$ cat src/rtl/serial_sub_pkg.sv
// rtl/serial_sub_pkg.sv - shared FSM state encoding and default operand width for serial_sub

package serial_sub_pkg;

   localparam int DEFAULT_WIDTH = 8;

   typedef enum logic [1:0] {
      IDLE  = 2'd0,
      SHIFT = 2'd1,
      DONE  = 2'd2
   } state_t;

endpackage

$ cat src/rtl/serial_sub_fs_cell.sv
// rtl/serial_sub_fs_cell.sv - 1-bit full subtractor / full adder cell (mode=1 selects add)

module fs_cell (
   input  logic x,
   input  logic y,
   input  logic bi,
   input  logic mode,
   output logic d,
   output logic bo
);

   always_comb begin
      d = x ^ y ^ bi;
      if (mode) begin
         bo = (x & y) | ((x ^ y) & bi);
      end else begin
         bo = (~x & y) | (~(x ^ y) & bi);
      end
   end

endmodule

$ cat src/rtl/serial_sub.sv
// rtl/serial_sub.sv - bit-serial LSB-first subtractor (diff = a - b - bin), one bit per clock
// Optional add mode (add port) when SERIAL_SUB_ADD_EN is defined.

module serial_sub
   import serial_sub_pkg::*;
#(
   parameter int WIDTH = DEFAULT_WIDTH
) (
   input  logic             clk,
   input  logic             rst_n,
   input  logic             start,
   input  logic [WIDTH-1:0] a,
   input  logic [WIDTH-1:0] b,
   input  logic             bin,
`ifdef SERIAL_SUB_ADD_EN
   input  logic             add,
`endif
   output logic             busy,
   output logic             done,
   output logic [WIDTH-1:0] diff,
   output logic             bout
);

   localparam int CW = $clog2(WIDTH + 1);

   state_t           state_q, state_d;
   logic [CW-1:0]    cnt_q, cnt_d;
   logic [WIDTH-1:0] a_q, a_d;
   logic [WIDTH-1:0] b_q, b_d;
   logic [WIDTH-1:0] res_q, res_d;
   logic [WIDTH-1:0] diff_q, diff_d;
   logic             br_q, br_d;
   logic             bout_q, bout_d;
   logic             cell_mode;
   logic             cell_d, cell_bo;
   logic             accept;

`ifdef SERIAL_SUB_ADD_EN
   logic mode_q, mode_d;

   always_comb begin
      mode_d = mode_q;
      if (accept) begin
         mode_d = add;
      end
   end

   always_ff @(posedge clk or negedge rst_n) begin
      if (!rst_n) begin
         mode_q <= 1'b0;
      end else begin
         mode_q <= mode_d;
      end
   end

   assign cell_mode = mode_q;
`else
   assign cell_mode = 1'b0;
`endif

   fs_cell u_cell (
      .x    (a_q[0]),
      .y    (b_q[0]),
      .bi   (br_q),
      .mode (cell_mode),
      .d    (cell_d),
      .bo   (cell_bo)
   );

   // SHIFT holds WIDTH compute cycles plus one terminal cycle where cnt_q == WIDTH
   always_comb begin
      state_d = state_q;
      cnt_d   = cnt_q;
      a_d     = a_q;
      b_d     = b_q;
      res_d   = res_q;
      br_d    = br_q;
      diff_d  = diff_q;
      bout_d  = bout_q;
      accept  = 1'b0;

      case (state_q)
         IDLE: begin
            if (start) begin
               accept = 1'b1;
            end
         end
         SHIFT: begin
            if (cnt_q == CW'(WIDTH)) begin
               state_d = DONE;
               diff_d  = res_q;
               bout_d  = br_q;
            end else begin
               a_d   = a_q >> 1;
               b_d   = b_q >> 1;
               br_d  = cell_bo;
               res_d = {cell_d, res_q[WIDTH-1:1]};
               cnt_d = cnt_q + CW'(1);
            end
         end
         DONE: begin
            if (start) begin
               accept = 1'b1;
            end else begin
               state_d = IDLE;
            end
         end
         default: begin
            state_d = IDLE;
         end
      endcase

      if (accept) begin
         state_d = SHIFT;
         cnt_d   = '0;
         a_d     = a;
         b_d     = b;
         br_d    = bin;
         res_d   = '0;
      end
   end

   always_ff @(posedge clk or negedge rst_n) begin
      if (!rst_n) begin
         state_q <= IDLE;
         cnt_q   <= '0;
         a_q     <= '0;
         b_q     <= '0;
         res_q   <= '0;
         br_q    <= 1'b0;
         diff_q  <= '0;
         bout_q  <= 1'b0;
      end else begin
         state_q <= state_d;
         cnt_q   <= cnt_d;
         a_q     <= a_d;
         b_q     <= b_d;
         res_q   <= res_d;
         br_q    <= br_d;
         diff_q  <= diff_d;
         bout_q  <= bout_d;
      end
   end

   assign busy = (state_q == SHIFT);
   assign done = (state_q == DONE);
   assign diff = diff_q;
   assign bout = bout_q;

endmodule

$ cat config.mk
export PLATFORM = asap7
export DESIGN_NAME = serial_sub
export DESIGN_NICKNAME = d
export VERILOG_FILES = /design/src/rtl/serial_sub_pkg.sv /design/src/rtl/serial_sub_fs_cell.sv /design/src/rtl/serial_sub.sv
export SDC_FILE = /design/constraint.sdc
export NUM_CORES = 1
export LEC_CHECK = 0
export ABC_CLOCK_PERIOD_IN_PS = 208
export BUFFER_PORTS_ARGS = -buffer_cell BUFx4_ASAP7_75t_R
export CAP_MARGIN = 0
export CORE_UTILIZATION = 45
export CORNER = BC
export CTS_CLUSTER_SIZE = 8
export DETAILED_ROUTE_END_ITERATION = 10
export PLACE_DENSITY = 0.65
export SYNTH_ARGS = -nofsm -noshare
export SYNTH_HDL_FRONTEND = slang
export SYNTH_HIERARCHICAL = 1
export SYNTH_MINIMUM_KEEP_SIZE = 0
export SYNTH_SLANG_ARGS = --single-unit
$ cat constraint.sdc
# times in ps, capacitances in fF
create_clock -name clk -period 208 [get_ports clk]
set_clock_uncertainty 10 [all_clocks]
set_input_delay 20.8 -clock clk [delete_from_list [all_inputs] [get_ports clk]]
set_output_delay 20.8 -clock clk [all_outputs]
set_load 10 [all_outputs]
## Word level (Yosys, flattened, before mapping)

Cells that the tools add are included.

| cells by class | value |
|---|---|
| add/sub/neg operators | 1 |
| $mul | 0 |
| divide/modulo/power cells | 0 |
| magnitude comparators | 0 |
| equality and inequality tests | 7 |
| shifts and indexed selects | 0 |
| muxes and demuxes | 21 |
| bitwise operators | 7 |
| reductions and logical operators | 6 |

Operator list:

| operator | count |
|---|---|
| $mux W8 | 9 |
| $mux W4 | 3 |
| $mux W2 | 3 |
| $pmux W2 S3 | 1 |
| $mux W1 | 5 |
| $add A4 B1 Y4 const B | 1 |
| $eq A4 B4 Y1 const B | 1 |
| $ne A2 B2 Y1 const B | 2 |
| $reduce_and A2 Y1 | 2 |
| $ne A3 B1 Y1 const B | 1 |
| $ne A3 B2 Y1 const B | 1 |
| $reduce_and A3 Y1 | 1 |
| $and A1 B1 Y1 | 2 |
| $eq A2 B1 Y1 const B | 1 |
| $eq A2 B2 Y1 const B | 1 |
| $logic_not A2 Y1 | 1 |
| $not A1 Y1 | 2 |
| $reduce_bool A2 Y1 | 1 |
| $reduce_or A2 Y1 | 1 |
| $xor A1 B1 Y1 | 2 |
| $or A1 B1 Y1 | 1 |

| storage, ports and cells | value |
|---|---|
| bits in registers | 40 |
| latch bits | 0 |
| RAM bits | 0 |
| bits in read-only memories | 0 |
| output and inout bits | 11 |
| memories kept | 0 |

## Logic depth before layout (Yosys ltp)

Gate-level depths: netlist (run 1).

| depth | value |
|---|---|
| word-level depth | 7 |
| depth in mapped cells | 7 |
| depth with buffers taken out | 5 |

## Hierarchy

The synthesis (run 1) kept the hierarchy.

By module, submodules not included:

| module | instances | cells each | area each (µm²) | sequential area each (µm²) |
|---|---|---|---|---|
| serial_sub | 1 | 183 | 28.591 | 15.163 |
| fs_cell | 1 | 4 | 0.656 | 0.000 |

## Least setup slack after synthesis (run 1)

Ideal clock, no wire load.

| path | value |
|---|---|
| path type | reg-to-reg |
| start | reg cnt_q[1] |
| end | reg res_q[7] |
| setup time | 14.8 ps |
| data arrival time | 158.3 ps |
| required time | 183.2 ps |
| setup slack | 24.9 ps |
| cell stages (with the launch flop) | 7 |
| path buffers | 2 |
| period minus slack after synthesis | 183.1 ps |
| path through | DFFASRHQNx1 -> NAND2x1 -> OR4x1 -> BUFx3 -> NAND2x2 -> BUFx6f -> AO32x2 |

| on the way | value |
|---|---|
| cells in the longest elaborated chain, start to end | 3 |

RTL lines:

| element | RTL line | text |
|---|---|---|
| from (decl) | serial_sub.sv:27 | `logic [CW-1:0] cnt_q, cnt_d;` |
| from (signal assigned) | serial_sub.sv:135 | `cnt_q <= cnt_d;` |
| $eq A4 B4 Y1 | serial_sub.sv:89 | `if (cnt_q == CW'(WIDTH)) begin` |
| $ne A2 B2 Y1 (no source line) | -- |  |
| $reduce_and A2 Y1 (no source line) | -- |  |
| to (signal assigned) | serial_sub.sv:138 | `res_q <= res_d;` |
| to (decl) | serial_sub.sv:30 | `logic [WIDTH-1:0] res_q, res_d;` |

Every way passes these cells.
A chain may end at the register's enable or synchronous reset.

## Worst setup path after layout (run 1)

| path | value |
|---|---|
| start | reg cnt_q[1] |
| end | reg res_q[3] |

The elaborated chain is that of the path after synthesis.

==> metrics.md, run 1 <==
| Metric | Value |
|---|---|
| Status | finished clean |
| CTS Sinks | 40 |
| Fin crit period | around 200 ps |
| Vias | around 1900 |
| Peak VDD IR | about 9600 uV |
| CTS H-tree depth | 2 |
| Relative slew slack | between 50% and 60% |
| Clock latency on the worst-skew pair | a little under 40 ps |
| Critical Path RT | between 200 and 250 ps |
| Share of layout cells above drive strength 1 | between 20% and 30% |
| Pins over their slew limit | 0 |
| Num CTS Buffers | 5 |
| Routability Congestion | between 0.5 and 0.6 |
| Final hold violation count | 0 |
| Reg clk slew, reported paths | around 27 ps |
| CP arrival | about 210 ps |
| Post-synthesis cell count | 187 |
| I/O Buffers | 30 |
| Full die area | 101 sq um |
| Worst-margin pin slew | roughly 130 ps |
| Total track usage | about 6.3% |
| Final period util | 94.4% |
| Vias per Instance | roughly 6 |
| Starting density of the core | 46.7% |
| Final nets | ~280 |
| Post-route DRC | 0 |
| Placed Instance Area | approximately 35 sq um |
| Syn Std Cell Area | around 30 sq um |
| CTS tree | done |
| Crit Path Max Fanout | 14 |
| Die width | roughly 10 um |
| Mean post-synth cell area | roughly 0.16 sq um |
| Row count | 29 |
| Max clock buf depth | 2 |
| Main combinational cell family by area after synthesis | compound AO/OA/AOI/OAI gates |
| Layout fillers | ~370 |
| Hold crit path type | in2reg |
| Antenna fix cells | 0 |
| Highest-delay cell along the critical path | DFFASRHQNx1 |
| WHS | between 3 and 4 ps |
| RSZ-0062 raised after global routing | false |
| Largest net degree at the start of global routing | 41 |
| Global-route wire length before repair | between 800 and 900 um |
| Clock root buffer | BUFx2 |
| Area growth syn-to-layout | 24.0% |
| P per Cell Area | roughly 48000 nW/um^2 |
| Post-synthesis compound-gate area fraction | between 20% and 30% |
| Drt wl/cell | ~1.5 um |
| Post-route cell area | between 30 and 40 sq um |
| Core area | 62.6 sq um |
| Post-synthesis sequential area ratio | between 50% and 60% |
| Die H | slightly above 10 um |
| Post-synthesis simple-gate area fraction | ~17% |
| CP Launch Type | flop |
| Global route overflow | 0 |
| CP cell instances | NAND2x1, OR4x1, NAND2x2, INVx3, OAI22x1 |
| I/O pin cnt | 31 |
| Vias in the first global route | 1838 |
| Delay of the slowest critical-path stage | between 50 and 60 ps |
| FMAX | 5100 MHz |
| Wirelength, routed | between 400 and 500 um |
| Crit. End Element | flop |
| FF+latch count, synth | 40 |
| P_leak | about 17 nW |
| Place WS | about 13 ps |
| Post-synthesis adder-cell area fraction | less than 1% |
| YS warnings | 33 |
| Final TNS setup | 0 ps |
| Post-synth cell types | 28 |
| DR pass1 iterations | 4 |
| Most frequent cells in the layout | DFFASRHQNx1, TIEHIx1, BUFx4, AOI21x1, INVx1 |
| XOR/XNOR Fraction of Synth Area | roughly 1.8% |
| CP Class | reg2reg |
| Routed Antenna Nets | 0 |
| Max_cap viols | 0 |
| Setup WS post-layout | ~12 ps |
| DRT iter0 DRCs | 55 |
| Core Util, Final | between 50 and 60% |
| Hpwl dp | 353 um |
| Final setup viols | 0 |
==> synthesized netlist by cell type <==
cell,n,area [sq um]
BUFx6f,2,0.292
TIELOx1,1,0.0437
AO32x2,3,0.394
DFFASRHQNx1,40,15.2
AOI21x1,23,2.68
AND2x2,9,0.787
NAND2x2,1,0.146
AND2x4,1,0.146
XNOR2x1,3,0.525
AND3x1,3,0.262
OAI22x1,7,1.02
OR5x1,2,0.233
INVx1,20,0.875
INVx2,1,0.0583
AO21x2,1,0.102
AND4x1,14,1.43
BUFx2,7,0.510
OR4x1,2,0.204
OA21x2,3,0.306
NAND2x1,19,1.66
MAJx2,1,0.131
OA211x2,1,0.117
TIEHIx1,1,0.0437
BUFx12f,1,0.262
BUFx3,1,0.0875
INVx3,1,0.0729
OAI21x1,1,0.117
AO21x1,18,1.57
==> worst paths after layout <==
kind	startpoint	end	slack (ps)	cells after the start
max	cnt_q[1]	res_q[3]	12	5
min	b[7]	b_q[7]	3	3
max reg2reg	cnt_q[1]	res_q[3]	12	5
min reg2reg	res_q[7]	res_q[6]	26	1
max in group asynchronous	rst_n	a_q[3]	141	3
min in group asynchronous	rst_n	diff[3]	16	3
==> where the power goes <==
part	internal, W	total, W	switching (W)
logic	0.000423	0.000968	0.000545
registers	0.000499	0.000620	0.000121
clock network	0.0000711	0.000170	0.0000987
==> per-layer routing <==
layer	vias up	global-route usage, %	wire length [um]
M1	745	-	-
M2	1081	14.9	195
M3	97	11.6	227
M4	26	2.43	36
M5	0	2.37	19
M6	0	0	0
M7	-	0	0
==> layout make-up <==
type	instances	area (sq um)	share of cell area [%]
clock buffer	6	0.598	1.65
clock inverter	2	0.160	0.442
inverter	22	1.01	2.77
multi-input combinational	112	11.8	32.6
sequential	40	15.2	41.8
tap	58	1.69	4.66
tie	41	1.79	4.94
timing repair buffer	41	4.02	11.1
==> registers in the layout (all words and copies together), names as in the netlist <==
name / count
b_q: 8
cnt_q: 4
res_q: 8
a_q: 8
br_q: 1
bout: 1
diff: 8
state_q: 2
==> logic make-up (layout without fill, tap and decap cells) <==
logic type,Yosys count,after routing
AND/OR/NAND/NOR,51,51
adder cells (fa/ha/maj),1,1
other,2,41
AO/OA/AOI/OAI,57,57
flip-flops,40,40
buffers and inverters,33,71
XOR/XNOR,3,3
==> critical path, delay by kind of cell, from the launching register on <==
kind	cells	cell delay (ps)
flops	1	55
simple gates	3	76
buf+inv	1	22
compound gates	1	14
==> repair_timing <==
item | 4_1_cts | 5_1_grt
resized for setup | 0 | 0
setup buffers | 0 | 1
setup endpoints to repair | 0 | 2
hold buffers | 4 | 0
hold endpoints to repair | 42 | 0
==> per-stage QoR <==
| stage | instances | total power [W] |
|---|---|---|
| 2_1_floorplan | 226 | 0.00146 |
| 5_1_grt | 322 | 0.00182 |
| 3_3_place_gp | 309 | 0.00158 |
| 3_5_place_dp | 309 | 0.00159 |
| 4_1_cts | 321 | 0.00176 |
| 6_report | 322 | 0.00176 |
Power figures use the tool's default switching activity.
==> run 2: changes to the inputs <==
Settings changed: RECOVER_POWER from default to 50.
==> metrics.md, run 2 (same netlist as run 1, synthesis figures left out) <==
| Metric | Value |
|---|---|
| Status | finished clean |
| Crit Path Max Fanout | 14 |
| Post-route cell area | between 30 and 40 sq um |
| P per Cell Area | a little under 50000 nW/um^2 |
| Final TNS setup | 0 ps |
| RR Startpoint | cnt_q[1] |
| Drt wl/cell | between 1 and 1.5 um |
| Worst-margin pin slew | between 100 and 150 ps |
| CP Class | reg2reg |
| DRT iter0 DRCs | 36 |
| RR Endpoint | res_q[3] |
| I/O pin cnt | 31 |
| Clock root buffer | BUFx2 |
| Max clock buf depth | 2 |
| Max_cap viols | 0 |
| Share of layout cells above drive strength 1 | between 20% and 30% |
| I/O Buffers | 30 |
| Die H | around 10 um |
| Area growth syn-to-layout | 24.0% |
| RSZ-0062 raised after global routing | false |
| Final nets | 283 |
| P_leak | about 16 nW |
| Relative slew slack | 59.8% |
| CTS tree | done |
| Antenna fix cells | 0 |
| Full die area | 101 sq um |
| Layout fillers | 375 |
| M4 WL | roughly 38 um |
| Reg2Reg Depth | 5 |
| Global route overflow | 0 |
| Final period util | 94.4% |
| CTS H-tree depth | 2 |
| Place WS | about 13 ps |
| Row count | 29 |
| Vias | between 1500 and 2000 |
| Routed Antenna Nets | 0 |
| Most frequent cells in the layout | DFFASRHQNx1, TIEHIx1, BUFx4, AOI21x1, INVx1 |
| Post-route DRC | 0 |
| DR pass1 iterations | 4 |
| Wire length on M3 | roughly 230 um |
| Final hold violation count | 0 |
| CP Launch Type | flop |
| Wirelength, routed | between 400 and 500 um |
| Pins over their slew limit | 0 |
| Vias per Instance | 6.06 |
| Sequential Area | about 15 sq um |
| Critical Path Start | cnt_q[1] |
| Multi-input gate area | roughly 12 sq um |
| Hold crit path type | in2reg |
| Total track usage | under 10% |
| Setup WS post-layout | between 10 and 15 ps |
| Final setup viols | 0 |
| Starting density of the core | 46.7% |
| Core area | roughly 63 sq um |
| Crit. End Element | flop |
| Vias in the first global route | ~1800 |
| Die width | just over 10 um |
| Reg clk slew, reported paths | ~27 ps |
| Peak VDD IR | around 9500 uV |
| Clock latency on the worst-skew pair | 39 ps |
| Hpwl dp | about 350 um |
| Non-filler cells, final | roughly 320 |
| Num CTS Buffers | 5 |
| Largest net degree at the start of global routing | between 40 and 50 |
| DRT M2 WL | between 150 and 200 um |
| Critical Path RT | about 220 ps |
| Placed cells | roughly 310 |
| End point of the critical path | res_q[3] |
| FF-to-FF setup slack | 12 ps |
| CTS Sinks | 40 |
| Global-route wire length before repair | just over 800 um |
| FMAX | approximately 5100 MHz |
| Routability Congestion | about 0.53 |
| Placed Instance Area | about 35 sq um |
| Fin crit period | around 200 ps |
| CP arrival | roughly 210 ps |
| Core Util, Final | ~58% |
==> run 2: cell count changes in the layout (fill, tap and decap cells not counted) <==
cell | before | now
BUFx2 | 9 | 10
BUFx3 | 6 | 5
==> run 2: layer usage <==
layer	track usage (%)	vias up	part of all wire (%)
M2	14.9	1084	41
M3	11.6	97	47
M4	2.43	26	7.9
M7	0	-	0
M1	-	745	-
M6	0	0	0
M5	2.37	0	4.0
==> run 2: stage by stage <==
step | power (W) | hold WS (ps)
final | 0.00176 | 3.34
after global placement | 0.00158 | 25.7
after floorplan | 0.00146 | -6.10
after global routing | 0.00182 | 0.917
after CTS | 0.00176 | 1.94
after detailed placement | 0.00159 | 24.9
==> run 2: worst min-delay path by stage <==
stage / startpoint / slack, ps / endpoint / cells past startpoint
6_report: b[7] / 3 / b_q[7] / 3
5_1_grt: b[7] / 0.9 / b_q[7] / 3
4_1_cts: b[7] / 2 / b_q[7] / 3
3_5_place_dp: rst_n / 25 / diff[3] / 1
3_3_place_gp: rst_n / 26 / diff[3] / 1
2_1_floorplan: rst_n / -6 / a_q[0] / 0
==> run 2: critical path, stage by stage (launching register included) <==
cell and delay, ps:
DFFASRHQNx1 55, NAND2x1 11, OR4x1 34, NAND2x2 30, INVx3 22, OAI22x1 14
==> run 2: timing repair <==
| item | CTS | global route |
|---|---|---|
| setup buffers | 0 | 1 |
| setup endpoints to repair | 0 | 2 |
| gates resized for setup | 0 | 0 |
| hold buffers | 4 | 0 |
| hold endpoints to repair | 42 | 0 |
==> run 2: power breakdown <==
group          internal (W)  switching (W)
clock network     0.0000711      0.0000991
registers          0.000499       0.000121
logic              0.000422       0.000545
total              0.000992       0.000764
==> run 2: cell type report <==
class,count,area share [%]
multi-input combinational,112,32.6
tie,41,4.95
timing repair buffer,41,11.1
clock inverter,2,0.442
sequential,40,41.8
inverter,22,2.77
tap,58,4.66
clock buffer,6,1.65
==> run 3: changes to the inputs <==
Settings changed: CTS_BUF_LIST from default to BUFx4_ASAP7_75t_R, SLEW_MARGIN from default to 10.
==> metrics.md, run 3 (same netlist as run 1, synthesis figures left out) <==
| Metric | Value |
|---|---|
| Min-Delay Endpoint | b_q[7] |
| Min-Delay Startpoint | b[7] |
| Worst-margin pin slew | 128 ps |
| I/O pin cnt | 31 |
| Post-CTS Resized | 0 |
| Vias per Instance | a little over 6 |
| Antenna fix cells | 0 |
| RR Endpoint | res_q[3] |
| Final TNS setup | 0 ps |
| Hold crit path type | in2reg |
| Hpwl dp | 353 um |
| Final nets | 283 |
| CP arrival | 212 ps |
| Final period util | 93.4% |
| Seq pwr share | 35.4% |
| RSZ-0062 raised after global routing | false |
| Total track usage | between 6 and 7% |
| Max clock buf depth | 2 |
| FF-to-FF setup slack | ~14 ps |
| DR pass1 iterations | 4 |
| Clock root buffer | BUFx4 |
| Routability Congestion | 0.534 |
| Num CTS Buffers | 5 |
| CTS H-tree depth | 2 |
| Row count | 29 |
| Critical Path RT | approximately 230 ps |
| CP Launch Type | flop |
| Vias | around 2000 |
| Final hold violation count | 0 |
| Hold path cells | 3 |
| Core area | about 63 sq um |
| P_leak | roughly 16 nW |
| Post-route DRC | 0 |
| Routed Antenna Nets | 0 |
| Reg2Reg Depth | 5 |
| I/O Buffers | 30 |
| Core Util, Final | between 50 and 60% |
| CTS Sinks | 40 |
| Reg clk slew, reported paths | around 18 ps |
| Share of layout cells above drive strength 1 | between 20% and 30% |
| RR Startpoint | cnt_q[1] |
| CP Class | reg2reg |
| Highest-delay cell along the critical path | DFFASRHQNx1 |
| Relative slew slack | 60.1% |
| WHS | around 2.3 ps |
| Die H | just over 10 um |
| Starting density of the core | a little under half |
| Crit Path Max Fanout | 14 |
| Most frequent cells in the layout | DFFASRHQNx1, TIEHIx1, BUFx4, AOI21x1, INVx1 |
| Area growth syn-to-layout | 23.9% |
| CTS tree | done |
| Pins over their slew limit | 0 |
| Status | finished clean |
| Final setup viols | 0 |
| Multi-input gate area | 11.8 sq um |
| Max_cap viols | 0 |
| FMAX | 5150 MHz |
| Global route overflow | 0 |
| Wirelength, routed | approximately 480 um |
| Global-route wire length before repair | 829 um |
| Sequential Area | 15.2 sq um |
| Fin crit period | just under 200 ps |
| Sw Pwr | between 0.0007 and 0.0008 W |
| Clock power frac | a little under a tenth |
| Switching part of the total power | 43.7% |
| Vias in the first global route | 1845 |
| Crit. End Element | flop |
| DRT iter0 DRCs | 54 |
| Gate power share | a little under three fifths |
| CP cell instances | NAND2x1, OR4x1, NAND2x2, INVx3, OAI22x1 |
| Clock latency on the worst-skew pair | 42 ps |
| P per Cell Area | 48400 nW/um^2 |
| Largest net degree at the start of global routing | 41 |
| Peak VDD IR | 9560 uV |
| Die width | just over 10 um |
| Drt wl/cell | ~1.5 um |
| Layout fillers | 380 |
| P_int | 0.000987 W |
| Delay of the slowest critical-path stage | 53 ps |
| Full die area | just over 100 sq um |
[run 3: cell count changes in the layout (fill, tap and decap cells not counted)]
cell / before / now
BUFx2: 10 / 5
BUFx4: 30 / 35
BUFx12: 1 / 0
INVx2: 1 / 2
[run 3: cell type report]
class	instances	area share, %
well taps	58	4.67
flip-flops and latches	40	41.9
multi-input cells	112	32.7
clock inverters	3	0.604
tie cells	41	4.95
clock buffers	5	1.41
repair buffers	41	11.1
inverters	22	2.78
[run 3: routing by layer]
metal  up-vias  routed length (um)  GRT usage, %
M1         745                   -             -
M2        1090                 199          14.9
M5           0                  17          2.37
M6           0                   0             0
M3         100                 227          11.6
M4          24                  37          2.55
M7           -                   0             0
[run 3: power by group through the flow]
| stage | logic, W | clock network (W) | registers, W |
|---|---|---|---|
| floorplan | 0.000844 | 0 | 0.000619 |
| global placement | 0.000950 | 0 | 0.000635 |
| detailed placement | 0.000954 | 0 | 0.000637 |
| CTS | 0.000956 | 0.000166 | 0.000629 |
| global route | 0.00101 | 0.000174 | 0.000630 |
| finish | 0.000967 | 0.000164 | 0.000621 |
[run 3: critical path: cells and delay by family (launching register included)]
kind            cells  cell delay, ps
buf+inv             1              22
flops               1              53
compound gates      1              14
simple gates        3              77
[run 3: timing repair]
item	CTS	global route
setup endpoints to repair	0	1
setup buffers	0	1
endpoints found under the hold margin	42	0
hold buffers	4	0
[run 3: worst max path at each step]
stage	endpoint	start	slack (ps)	cells past startpoint
after global placement	res_q[1]	state_q[0]	15	5
after floorplan	res_q[7]	cnt_q[1]	25	6
after detailed placement	res_q[3]	state_q[0]	13	5
after CTS	busy	state_q[0]	2	3
after global routing	res_q[3]	cnt_q[1]	8	5
final	res_q[3]	cnt_q[1]	14	5
[run 3: through the flow]
step	setup WS (ps)	power [W]	instance area [sq um]	std cells
final	13.7	0.00175	36.2	322
after CTS	2.43	0.00175	36.1	321
after global routing	7.72	0.00181	36.2	322
after detailed placement	13.0	0.00159	35.1	309
after global placement	14.7	0.00158	35.1	309
after floorplan	24.9	0.00146	31.0	226
